File: src/rtl/seat_query_reader.sv
// seat_query_reader
//   Read-side query engine for the seat table. A query either looks up one seat
//   directly or scans every seat for a student number. The table is read through
//   a port with one cycle of latency, and the result is held on a valid/ready
//   response channel until it is taken.
//
// Ports
//   clk, rst            rising-edge clock; synchronous active-high reset
//   query_*             request channel (valid/ready), sampled only at handshake
//   tbl_rd_en/addr      table read strobe and address
//   tbl_rd_*            table read data, valid the cycle after tbl_rd_en
//   resp_*              response channel (valid/ready); fields held while stalled
module seat_query_reader #(
  parameter int NUM_SEATS = 32,
  parameter int SEAT_W    = 5,
  parameter int STUDENT_W = 32,
  parameter int TIME_W    = 11
) (
  input  logic                 clk,
  input  logic                 rst,
  input  logic                 query_valid,
  output logic                 query_ready,
  input  logic                 query_by_seat,
  input  logic [SEAT_W-1:0]    query_seat_no,
  input  logic [STUDENT_W-1:0] query_student_no,
  output logic                 tbl_rd_en,
  output logic [SEAT_W-1:0]    tbl_rd_addr,
  input  logic [STUDENT_W-1:0] tbl_rd_student_no,
  input  logic [1:0]           tbl_rd_state,
  input  logic [TIME_W-1:0]    tbl_rd_time,
  output logic                 resp_valid,
  input  logic                 resp_ready,
  output logic                 resp_found,
  output logic [SEAT_W-1:0]    resp_seat_no,
  output logic [1:0]           resp_state,
  output logic [TIME_W-1:0]    resp_time
);

  typedef enum logic [1:0] {IDLE, DIRECT, SCAN, RESP} state_t;

  localparam logic [SEAT_W-1:0] LAST_SEAT  = SEAT_W'(NUM_SEATS - 1);
  // One bit wider so NUM_SEATS == 2**SEAT_W still compares correctly.
  localparam logic [SEAT_W:0]   SEAT_LIMIT = (SEAT_W + 1)'(NUM_SEATS);

  state_t               state;
  logic                 q_by_seat;
  logic [STUDENT_W-1:0] q_student;
  // vld_pipe[0]: read issued this cycle; vld_pipe[1]: table data present this cycle.
  logic [1:0]           vld_pipe;
  logic [SEAT_W-1:0]    cmp_addr;   // address whose data is on tbl_rd_* now
  logic                 entry_live;
  logic                 scan_hit;

  assign tbl_rd_en   = vld_pipe[0];
  assign query_ready = (state == IDLE) && !rst;
  assign entry_live  = (tbl_rd_state != 2'd0);
  assign scan_hit    = vld_pipe[1] && entry_live && (tbl_rd_student_no == q_student);

  always_ff @(posedge clk) begin
    if (rst) begin
      state        <= IDLE;
      q_by_seat    <= 1'b0;
      q_student    <= '0;
      vld_pipe     <= '0;
      cmp_addr     <= '0;
      tbl_rd_addr  <= '0;
      resp_valid   <= 1'b0;
      resp_found   <= 1'b0;
      resp_seat_no <= '0;
      resp_state   <= '0;
      resp_time    <= '0;
    end else begin
      vld_pipe[1] <= vld_pipe[0];
      cmp_addr    <= tbl_rd_addr;
      case (state)
        IDLE: begin
          if (query_valid) begin
            q_by_seat    <= query_by_seat;
            q_student    <= query_student_no;
            resp_found   <= 1'b0;
            resp_seat_no <= '0;
            resp_state   <= '0;
            resp_time    <= '0;
            if (!query_by_seat) begin
              state       <= SCAN;
              vld_pipe[0] <= 1'b1;
              tbl_rd_addr <= '0;
            end else if ({1'b0, query_seat_no} < SEAT_LIMIT) begin
              state       <= DIRECT;
              vld_pipe[0] <= 1'b1;
              tbl_rd_addr <= query_seat_no;
            end else begin
              // Out-of-range seat: answer immediately with an all-zero miss.
              state      <= RESP;
              resp_valid <= 1'b1;
            end
          end
        end
        DIRECT: begin
          vld_pipe[0] <= 1'b0;
          if (vld_pipe[1]) begin
            // Direct lookups report the entry even when it is EMPTY.
            state        <= RESP;
            resp_valid   <= 1'b1;
            resp_found   <= entry_live;
            resp_seat_no <= cmp_addr;
            resp_state   <= tbl_rd_state;
            resp_time    <= tbl_rd_time;
          end
        end
        SCAN: begin
          if (scan_hit) begin
            // The read already in flight for the next seat is dropped.
            vld_pipe[0]  <= 1'b0;
            state        <= RESP;
            resp_valid   <= 1'b1;
            resp_found   <= 1'b1;
            resp_seat_no <= cmp_addr;
            resp_state   <= tbl_rd_state;
            resp_time    <= tbl_rd_time;
          end else if (vld_pipe[1] && (cmp_addr == LAST_SEAT)) begin
            state      <= RESP;
            resp_valid <= 1'b1;
          end else if (vld_pipe[0]) begin
            // Stop issuing at the last seat; the address never wraps.
            if (tbl_rd_addr == LAST_SEAT) vld_pipe[0] <= 1'b0;
            else                          tbl_rd_addr <= tbl_rd_addr + 1'b1;
          end
        end
        RESP: begin
          if (resp_ready) begin
            resp_valid <= 1'b0;
            state      <= IDLE;
          end
        end
        default: state <= IDLE;
      endcase
    end
  end

endmodule

File: config.mk
export PLATFORM = ihp-sg13g2
export DESIGN_NAME = seat_query_reader
export DESIGN_NICKNAME = d
export VERILOG_FILES = /design/src/rtl/seat_query_reader.sv
export SDC_FILE = /design/constraint.sdc
export NUM_CORES = 1
export LEC_CHECK = 0
export BUFFER_PORTS_ARGS = -buffer_cell sg13g2_buf_2
export CORE_UTILIZATION = 25
export DETAILED_ROUTE_END_ITERATION = 10
export GPL_ROUTABILITY_DRIVEN = 0
export PLACE_DENSITY = 0.56
export SKIP_CTS_REPAIR_TIMING = 1
export SLEW_MARGIN = 30
export SYNTH_ARGS = -nofsm -noshare
export SYNTH_HDL_FRONTEND = slang
export SYNTH_SLANG_ARGS = --single-unit
export TNS_END_PERCENT = 50
File: constraint.sdc
create_clock -name clk -period 1.7 [get_ports clk]
set_input_delay 0.34 -clock clk [delete_from_list [all_inputs] [get_ports clk]]
set_output_delay 0.34 -clock clk [all_outputs]
set_load 0.05 [all_outputs]
Yosys cells after proc, flatten, opt, wreduce, memory -nomap -nowiden

Cells that the tools add are included.

Bitwise gates (word level): 0
Divide/modulo/power cells: 0
Shift-type cells: 0
Eq/ne operators: 16
$lt $le $gt $ge: 0
Reduce and logical (&&, ||, !) cells: 16
Multiply operators: 0
Mux-type cells: 41
$add $sub $neg: 1

Operator list:

| kind                  | count |
|---|---|
| $mux W5               | 9 |
| $mux W11              | 3 |
| $pmux W11 S3          | 1 |
| $eq A32 B32 Y1        | 1 |
| $mux W2               | 9 |
| $ne A2 B2 Y1 const B  | 8 |
| $pmux W5 S3           | 1 |
| $mux W1               | 12 |
| $reduce_and A4 Y1     | 3 |
| $eq A5 B5 Y1 const B  | 2 |
| $pmux W5 S2           | 1 |
| $pmux W1 S3           | 3 |
| $pmux W2 S4           | 1 |
| $ne A3 B3 Y1 const B  | 2 |
| $pmux W2 S3           | 1 |
| $reduce_and A6 Y1     | 1 |
| $reduce_bool A3 Y1    | 2 |
| $add A5 B1 Y5 const B | 1 |
| $eq A2 B2 Y1 const B  | 2 |
| $logic_and A1 B1 Y1   | 4 |
| $reduce_bool A2 Y1    | 2 |
| $reduce_and A3 Y1     | 1 |
| $eq A2 B1 Y1 const B  | 1 |
| $logic_not A2 Y1      | 1 |
| 2 further kinds       | 2 |

Latch bits: 0
Memory bits (read-only): 0
Memories kept: 0
Output and inout bits: 27
Register bits after elaboration: 66
Input port bits: 87
Word-level logic and storage cells: 85
RAM bits: 0

Logic depth before layout (Yosys ltp)

Gate-level depths: netlist of the first run.

Depth after elaboration: 6
Mapped depth: 8
Gate-level depth less buffers: 6

Least setup slack after synthesis of the first run

Ideal clock, no wire load.

Path kind: input -> register
Start point: input tbl_rd_student_no[11]
End point: register resp_state[0]
Slack: 321 ps
Arrival time: 1261 ps
Buffers on the path: 2
Stages on the path: 8
Library setup time: 118 ps
Cells stage by stage: xor2_1 > nor4_1 > nand4_1 > nor3_2 > a21oi_2 > buf_8 > buf_16 > mux2_1

Longest elaborated chain between the ends: 4

Ends and longest elaborated chain:

| element                     | line | text |
|---|---|---|
| start, declared             | 28   | `input logic [STUDENT_W-1:0] tbl_rd_student_no,` |
| $eq A32 B32 Y1              | 57   | `assign scan_hit = vld_pipe[1] && entry_live && (tbl_rd_student_no == q_student);` |
| $logic_and A1 B1 Y1         | 57   |  |
| $ne A2 B2 Y1 (no line)      | --   |  |
| $reduce_and A4 Y1 (no line) | --   |  |
| end signal, assigned        | 107  | `resp_state <= tbl_rd_state;` |
| end signal, assigned        | 119  | `resp_state <= tbl_rd_state;` |
| end, declared               | 35   | `output logic [1:0] resp_state,` |

Every way passes these cells.
A chain may end at the register's enable or synchronous reset.

Final worst setup path of the first run

Start point: register q_student[15]
End point: register resp_time[6]

Longest elaborated chain between the ends: 4

Ends and longest elaborated chain:

| element                     | line | text |
|---|---|---|
| start, declared             | 47   | `logic [STUDENT_W-1:0] q_student;` |
| start signal, assigned      | 79   | `q_student <= query_student_no;` |
| $eq A32 B32 Y1              | 57   |  |
| $logic_and A1 B1 Y1         | 57   |  |
| $ne A2 B2 Y1 (no line)      | --   |  |
| $reduce_and A4 Y1 (no line) | --   |  |
| end signal, assigned        | 108  | `resp_time <= tbl_rd_time;` |
| end signal, assigned        | 120  | `resp_time <= tbl_rd_time;` |
| end, declared               | 36   | `output logic [TIME_W-1:0] resp_time` |

Every way passes these cells.

==> reports/summary.txt, run 1 <==
die area -> 39000 µm²
CTS H-tree lvls -> 4
CP peak stage delay -> 0.22 ns
crit-path cells -> xor2_1, nor4_2, nand4_1, nor3_2, a21oi_2, buf_2, mux2_2
Clock Sinks -> 66
1st-iter DRT viols -> 96
WL Metal2 -> 8.27 mm
Pre-Repair DR Iteration Count -> 4
most frequent cell after synthesis -> nand2_1
clk root buf -> buf_8
initial core utilization -> 25.7%
antenna violations before repair -> 0
Die Y -> 197 µm
crit-path max FO -> 6
highest routed layer -> Metal4
vias in the first global route -> 3405
# Taps -> 0
Slew Limit Fails -> 0
crit path DAT -> 1.58 ns
Syn Inst Count -> 388
fin crit share -> 82.8%
die width -> 197 µm
CTS tree -> done
Worst-Margin Slew -> 0.216 ns
core footprint -> 25700 µm²
Worst-Skew Late Latency -> 0.30 ns
Worst Skew -> 0.00647 ns
pin count of the biggest net entering global routing -> 17
Diodes inserted -> 0
synth warn -> 1
ys flop type -> dfrbpq_1
WL per Instance -> 26.2 µm
Crit-path slowest cell -> nor4_2
Metal4 wire len -> 142 µm
Filler Cell Count -> 1692
Hold Fails Final Rpt -> 0
GRT Total Usage -> 5.56%
kind of end point of the critical path -> flip-flop
sequential element share of the synthesized area -> 49.1%
GRT overflow -> 0
Mean Syn Cell Area -> 17.0 µm²
final WL -> 15.8 mm
Yosys reg bits -> 66
Hold WC Path Type -> input port to flip-flop
max-fanout violation count -> 1
fin area -> 8880 µm²
VDD IR-drop max -> 5670 µV
Buffers on Ports -> 113
Final setup viols -> 0
Leak Pwr -> 1100 nW
RSZ-0062 raised after global routing -> false
floorplan row count -> 42
Critical Path RT -> 1.88 ns
Synth top cells by count -> nand2_1, dfrbpq_1, a21oi_1
TritonCTS Buffers -> 17
Final ANT Viol Nets -> 0
dpl cell area -> 8060 µm²
synth top area cells -> dfrbpq_1, nand2_1, xor2_1
outcome -> complete, but fails checks
I/O pins -> 114
pwr/cell area -> 547 nW/µm²
Post-DP HPWL -> 13.2 mm
Via Count -> 3067
ratio of cells with drive above 1 in the final layout -> 25.5%
top cell type's share of synthesized area -> 49.1%
fin crit period -> 1.41 ns
DRC -> 0
fmax -> 0.710 GHz
area leader, netlist -> dfrbpq_1
slew margin rel. -> 91.4%
Distinct cells, synth -> 35
first-pass GRT wire length -> 23.8 mm
Metal3 routed WL -> 7.37 mm
mapped cell area -> 6590 µm²
Max Cap Violations -> 0
Clock transition at path regs -> 0.03 ns
setup TNS -> 0 ns
fin nets -> 678
vias per cell -> 5.09
type of element launching the critical path -> flip-flop
Crit Path Class -> flip-flop to flip-flop
failing checks -> max-fanout violations
Bufs on Longest Clock Path -> 2
Syn-to-layout area delta -> 34.8%
worst max-delay path, delay by kind of cell, from the launching register on:
family | cells | cell delay [ns]
and+or+nand+nor | 3 | 0.56
muxes | 1 | 0.15
DFF | 1 | 0.19
AOI/OAI and AO/OA | 1 | 0.11
xor gates and xnor gates | 1 | 0.12
buffers and inverters | 1 | 0.15
routing by layer:
layer / global-route usage [%] / up-vias
Metal1: - / 1719
Metal2: 13.5 / 1318
Metal3: 9.14 / 30
Metal4: 0.0114 / 0
Metal5: 0 / -
where the power goes:
part	internal [mW]	switching, mW	total [mW]
Clock	1.43	0.595	2.03
Combinational	0.234	0.311	0.545
Sequential	2.24	0.0487	2.28
Total	3.90	0.954	4.86
registers in the layout, summed over array words and instances (netlist names):
register / count
q_student: 32
resp_time: 11
cmp_addr: 5
resp_seat_no: 5
tbl_rd_addr: 5
resp_state: 2
state: 2
vld_pipe: 2
resp_found: 1
resp_valid: 1
cell families (layout without fill, tap and decap cells):
group | after synthesis | in the layout | share of synthesized area (%)
simple gates | 179 | 179 | 24.4
other cells | 1 | 66 | 0.110
xor+xnor | 34 | 34 | 7.49
mux | 19 | 19 | 5.45
flops | 66 | 66 | 49.1
buf+inv | 27 | 177 | 4.38
compound gates | 62 | 62 | 9.14
area by class of cell:
type / instances / area [µm²] / area share, %
multi-input combinational: 294 / 3060 / 34.5
clock inverter: 14 / 76.2 / 0.858
timing repair buffer: 143 / 1270 / 14.3
clock buffer: 17 / 749 / 8.44
inverter: 3 / 16.3 / 0.184
sequential: 66 / 3230 / 36.4
tie: 66 / 479 / 5.39
metrics by stage:
| stage | hold slack [ns] | utilization [%] | cells | setup slack [ns] | power, mW |
|---|---|---|---|---|---|
| after global placement | 0.295 | 31.4 | 572 | 0.0921 | 2.84 |
| after floorplan | 0.288 | - | 453 | 0.321 | 2.67 |
| after CTS | 0.192 | 34.6 | 603 | 0.248 | 4.90 |
| after detailed placement | 0.301 | 31.4 | 572 | 0.0576 | 2.85 |
| after global routing | 0.194 | 34.6 | 603 | 0.127 | 5.03 |
| final | 0.212 | 34.6 | 603 | 0.292 | 4.86 |
cell usage in the layout, fill, tap and decap left out, types with 11 or more instances in the layout:
master | synthesis | layout
a21oi_1 | 41 | 41
and2_1 | 25 | 25
buf_1 | 16 | 23
buf_16 | 1 | 16
buf_2 | 0 | 118
dfrbpq_1 | 66 | 66
inv_1 | 3 | 17
mux2_1 | 11 | 11
nand2_1 | 75 | 75
nor2b_1 | 25 | 25
o21ai_1 | 13 | 13
tiehi | 1 | 66
xor2_1 | 33 | 33
final timing paths:
kind                                endpoint  slack (ns)  depth (start not counted)                        from
hold / removal    q_student[25]$_SDFFE_PP0P_        0.21                          3        query_student_no[25]
setup reg to reg   resp_time[6]$_SDFFE_PP0P_        0.29                          7  q_student[15]$_SDFFE_PP0P_
setup / recovery   resp_time[6]$_SDFFE_PP0P_        0.29                          7  q_student[15]$_SDFFE_PP0P_
hold reg to reg   q_student[23]$_SDFFE_PP0P_        0.30                          2  q_student[23]$_SDFFE_PP0P_
Note: power is estimated with default switching activity, not from simulation.
==> run 2: changes to the inputs <==
==> constraint.sdc (replaced) <==
create_clock -name clk -period 1.48 [get_ports clk]
set_input_delay 0.296 -clock clk [delete_from_list [all_inputs] [get_ports clk]]
set_output_delay 0.296 -clock clk [all_outputs]
set_load 0.05 [all_outputs]
==> reports/summary.txt, run 2 (synthesis results as in run 1) <==
pre-CTS setup slack -> -0.124 ns
Worst Skew -> 0.00735 ns
Final setup viols -> 0
setup TNS -> 0 ns
TritonCTS Buffers -> 17
initial core utilization -> 25.7%
max-fanout violation count -> 1
fmax -> 0.700 GHz
GRT Metal3 Usage -> 9.33%
leading cell type in the layout, fill and taps excluded -> buf_2
die area -> 39000 µm²
Worst-Skew Late Latency -> 0.29 ns
pwr/cell area -> 618 nW/µm²
kind of end point of the critical path -> flip-flop
DRC -> 0
Clock transition at path regs -> 0.03 ns
Hold WC Path Type -> input port to flip-flop
Slew Limit Fails -> 0
RSZ-0062 raised after global routing -> true
vias in the first global route -> 3456
fin crit period -> 1.43 ns
GRT Total Usage -> 5.61%
Buffers on Ports -> 113
most frequent cells in the layout -> buf_2, nand2_1, tiehi
# Taps -> 0
Post-DP HPWL -> 13.2 mm
Leak Pwr -> 1090 nW
fin nets -> 692
Worst Slack Setup Final -> 0.0518 ns
type of element launching the critical path -> flip-flop
GR Metal4 Demand/Resource -> 0%
Final ANT Viol Nets -> 0
busiest grt layer -> Metal2
Diodes inserted -> 0
Hold WS -> 0.168 ns
Syn-to-layout area delta -> 37.8%
die width -> 197 µm
fin crit share -> 96.5%
Via Count -> 3168
CTS tree -> done
first-pass GRT wire length -> 24.2 mm
dpl cell area -> 8180 µm²
largest registers -> q_student x32, resp_time x11
Die Y -> 197 µm
fin area -> 9080 µm²
ratio of cells with drive above 1 in the final layout -> 27.6%
final WL -> 15.9 mm
I/O pins -> 114
Max Cap Violations -> 0
GRT Metal2 Usage -> 13.5%
WL per Instance -> 25.8 µm
Bufs on Longest Clock Path -> 2
outcome -> complete, but fails checks
Post-Route Utilization -> 35.4%
CTS H-tree lvls -> 4
1st-iter DRT viols -> 83
VDD IR-drop max -> 15500 µV
Worst-Margin Slew -> 0.215 ns
max FFs per register -> 32
Hold Fails Final Rpt -> 0
crit-path max FO -> 6
crit path DAT -> 1.60 ns
Largest Register -> q_student
core footprint -> 25700 µm²
Crit Path Class -> flip-flop to flip-flop
failing checks -> max-fanout violations
floorplan row count -> 42
vias per cell -> 5.13
GRT overflow -> 0
Critical Path RT -> 1.65 ns
clk root buf -> buf_8
Clock Sinks -> 66
Pre-Repair DR Iteration Count -> 4
antenna violations before repair -> 0
slew margin rel. -> 91.4%
pin count of the biggest net entering global routing -> 17
run 2: cell count changes in the layout (fill, tap and decap cells not counted), sizes merged:
cell  change
buf      +14
run 2: report_power, final:
group	internal, mW	switching (mW)
clock	1.64	0.684
combinational	0.293	0.366
sequential	2.57	0.0570
total	4.51	1.11
run 2: stage by stage:
step	instances	power, mW
6_report	617	5.61
4_1_cts	615	5.66
5_1_grt	617	5.82
3_5_place_dp	584	3.29
2_1_floorplan	453	3.06
3_3_place_gp	584	3.28
run 2: final cells by class:
type / count / area, µm²
Clock buffer: 17 / 749
Clock inverter: 14 / 76.2
Fill cell: 1685 / 16600
Inverter: 3 / 16.3
Multi-Input combinational cell: 294 / 3100
Sequential cell: 66 / 3240
Tie cell: 66 / 479
Timing Repair Buffer: 157 / 1430
run 2: worst paths after layout:
kind	end	cells after the start	from	slack (ns)
hold / removal	q_student[23]$_SDFFE_PP0P_	3	query_student_no[23]	0.17
setup / recovery	tbl_rd_addr[3]$_SDFFE_PP0P_	8	q_student[6]$_SDFFE_PP0P_	0.05
hold reg to reg	q_student[23]$_SDFFE_PP0P_	2	q_student[23]$_SDFFE_PP0P_	0.30
setup reg to reg	tbl_rd_addr[3]$_SDFFE_PP0P_	8	q_student[6]$_SDFFE_PP0P_	0.05
run 2: layer usage:
layer	vias up	wire (µm)
Metal1	1744	-
Metal2	1393	8350
Metal3	31	7450
Metal4	0	133
Metal5	-	0
run 2: critical path, cell delays in order (launching register included):
cell and delay, ns:
dfrbpq_2 0.19, xor2_1 0.11, nor4_2 0.22, nand4_1 0.21, buf_1 0.11, or3_2 0.21, buf_2 0.10, a21oi_2 0.08
o21ai_1 0.08
==> run 3: changes to the inputs <==
--- a/config.mk
+++ b/config.mk
@@ -5,7 +5,9 @@
 export SDC_FILE = /design/constraint.sdc
 export NUM_CORES = 1
 export LEC_CHECK = 0
+export ABC_CLOCK_PERIOD_IN_PS = 1480
 export BUFFER_PORTS_ARGS = -buffer_cell sg13g2_buf_2
+export CORE_MARGIN = 20
 export CORE_UTILIZATION = 25
 export DETAILED_ROUTE_END_ITERATION = 10
 export GPL_ROUTABILITY_DRIVEN = 0
==> reports/summary.txt, run 3 (synthesis results as in run 1) <==
largest registers -> q_student x32, resp_time x11
crit path DAT -> 1.62 ns
setup TNS -> 0 ns
max FFs per register -> 32
pwr/cell area -> 619 nW/µm²
pin count of the biggest net entering global routing -> 17
failing checks -> max-fanout violations
Diodes inserted -> 0
Die Y -> 202 µm
1st-iter DRT viols -> 103
die area -> 41000 µm²
Final ANT Viol Nets -> 0
CTS H-tree lvls -> 4
core footprint -> 25700 µm²
outcome -> complete, but fails checks
Worst-Margin Slew -> 0.214 ns
die width -> 202 µm
GRT overflow -> 0
# Taps -> 0
Worst R2R Path Depth -> 9
fin nets -> 696
Syn-to-layout area delta -> 37.4%
hold depth -> 3
leading cell type in the layout, fill and taps excluded -> buf_2
WL per Instance -> 26.0 µm
Crit-path slowest cell -> dfrbpq_2
DRC -> 0
Bufs on Longest Clock Path -> 2
Buffers on Ports -> 113
GRT Total Usage -> 5.32%
Clock Sinks -> 66
initial core utilization -> 25.7%
I/O pins -> 114
Hold WC Path Type -> input port to flip-flop
Reg2Reg Setup Slack -> 0.03 ns
Crit Path Class -> flip-flop to flip-flop
Via Count -> 3191
fin crit period -> 1.45 ns
Clock transition at path regs -> 0.03 ns
ratio of cells with drive above 1 in the final layout -> 25.9%
Largest Register -> q_student
vias in the first global route -> 3503
Final setup viols -> 0
Hold Fails Final Rpt -> 0
antenna violations before repair -> 0
floorplan row count -> 42
RSZ-0062 raised after global routing -> true
Worst-Skew Late Latency -> 0.29 ns
kind of end point of the critical path -> flip-flop
crit-path max FO -> 7
fin area -> 9060 µm²
Pre-Repair DR Iteration Count -> 4
clk root buf -> buf_8
max-fanout violation count -> 1
type of element launching the critical path -> flip-flop
Leak Pwr -> 1090 nW
vias per cell -> 5.14
fmax -> 0.690 GHz
fin crit share -> 97.9%
Worst Skew -> 0.00570 ns
Worst Slack Setup Final -> 0.0308 ns
dpl cell area -> 8190 µm²
Slew Limit Fails -> 0
final WL -> 16.1 mm
slew margin rel. -> 91.5%
Critical Path RT -> 1.65 ns
TritonCTS Buffers -> 17
most frequent cells in the layout -> buf_2, nand2_1, tiehi
Max Cap Violations -> 0
Post-DP HPWL -> 13.4 mm
first-pass GRT wire length -> 24.4 mm
CTS tree -> done
VDD IR-drop max -> 8950 µV
pre-CTS setup slack -> -0.189 ns
CP peak stage delay -> 0.19 ns
crit-path cells -> xor2_1, nor4_2, buf_2, nand4_1, buf_1, nor3_2, a21oi_2, buf_4, mux2_2
[run 3: cell types whose count changed in the layout (fill, tap and decap cells not counted)]
cell      delta
buf_1       +12
buf_2        -6
buf_8        -2
nor3_1       +2
nor3_2       -2
dfrbpq_1     -1
dfrbpq_2     +1
[run 3: final timing paths]
| path | startpoint | end |
|---|---|---|
| worst min register to register | q_student[11]$_SDFFE_PP0P_ | q_student[11]$_SDFFE_PP0P_ |
| worst min-delay path | query_student_no[10] | q_student[10]$_SDFFE_PP0P_ |
| worst max-delay path | q_student[6]$_SDFFE_PP0P_ | resp_time[7]$_SDFFE_PP0P_ |
| worst max register to register | q_student[6]$_SDFFE_PP0P_ | resp_time[7]$_SDFFE_PP0P_ |
[run 3: area by class of cell]
cell class	instances	area [µm²]
clock buffers	17	749
clock inverters	14	76.2
fillers	1684	16600
inverters	3	16.3
multi-input cells	294	3080
flip-flops and latches	66	3240
tie cells	66	479
repair buffers	161	1410
[run 3: worst max-delay path, delay by kind of cell (launching register included)]
kind	cells	cell delay (ns)
muxes	1	0.15
AOI/OAI and AO/OA	1	0.12
and+or+nand+nor	3	0.40
buffers and inverters	3	0.35
xor gates and xnor gates	1	0.11
DFF	1	0.19
[run 3: report_power, final]
part / total (mW) / internal (mW) / switching, mW
clock: 2.33 / 1.64 / 0.685
sequential: 2.62 / 2.57 / 0.0551
combinational: 0.650 / 0.284 / 0.366
[run 3: stage by stage]
| stage | hold slack (ns) | util (%) | cells | power [mW] |
|---|---|---|---|---|
| 2_1_floorplan | 0.288 | - | 453 | 3.06 |
| 3_3_place_gp | 0.292 | 31.9 | 588 | 3.28 |
| 3_5_place_dp | 0.298 | 31.9 | 588 | 3.29 |
| 4_1_cts | 0.147 | 35.1 | 619 | 5.65 |
| 5_1_grt | 0.148 | 35.3 | 621 | 5.80 |
| 6_report | 0.170 | 35.3 | 621 | 5.60 |
[run 3: per-layer routing]
metal / wire length [µm] / vias to the layer above / track usage, %
Metal1: - / 1753 / -
Metal2: 8080 / 1392 / 12.3
Metal3: 7880 / 46 / 9.32
Metal4: 179 / 0 / 0
Metal5: 0 / - / 0
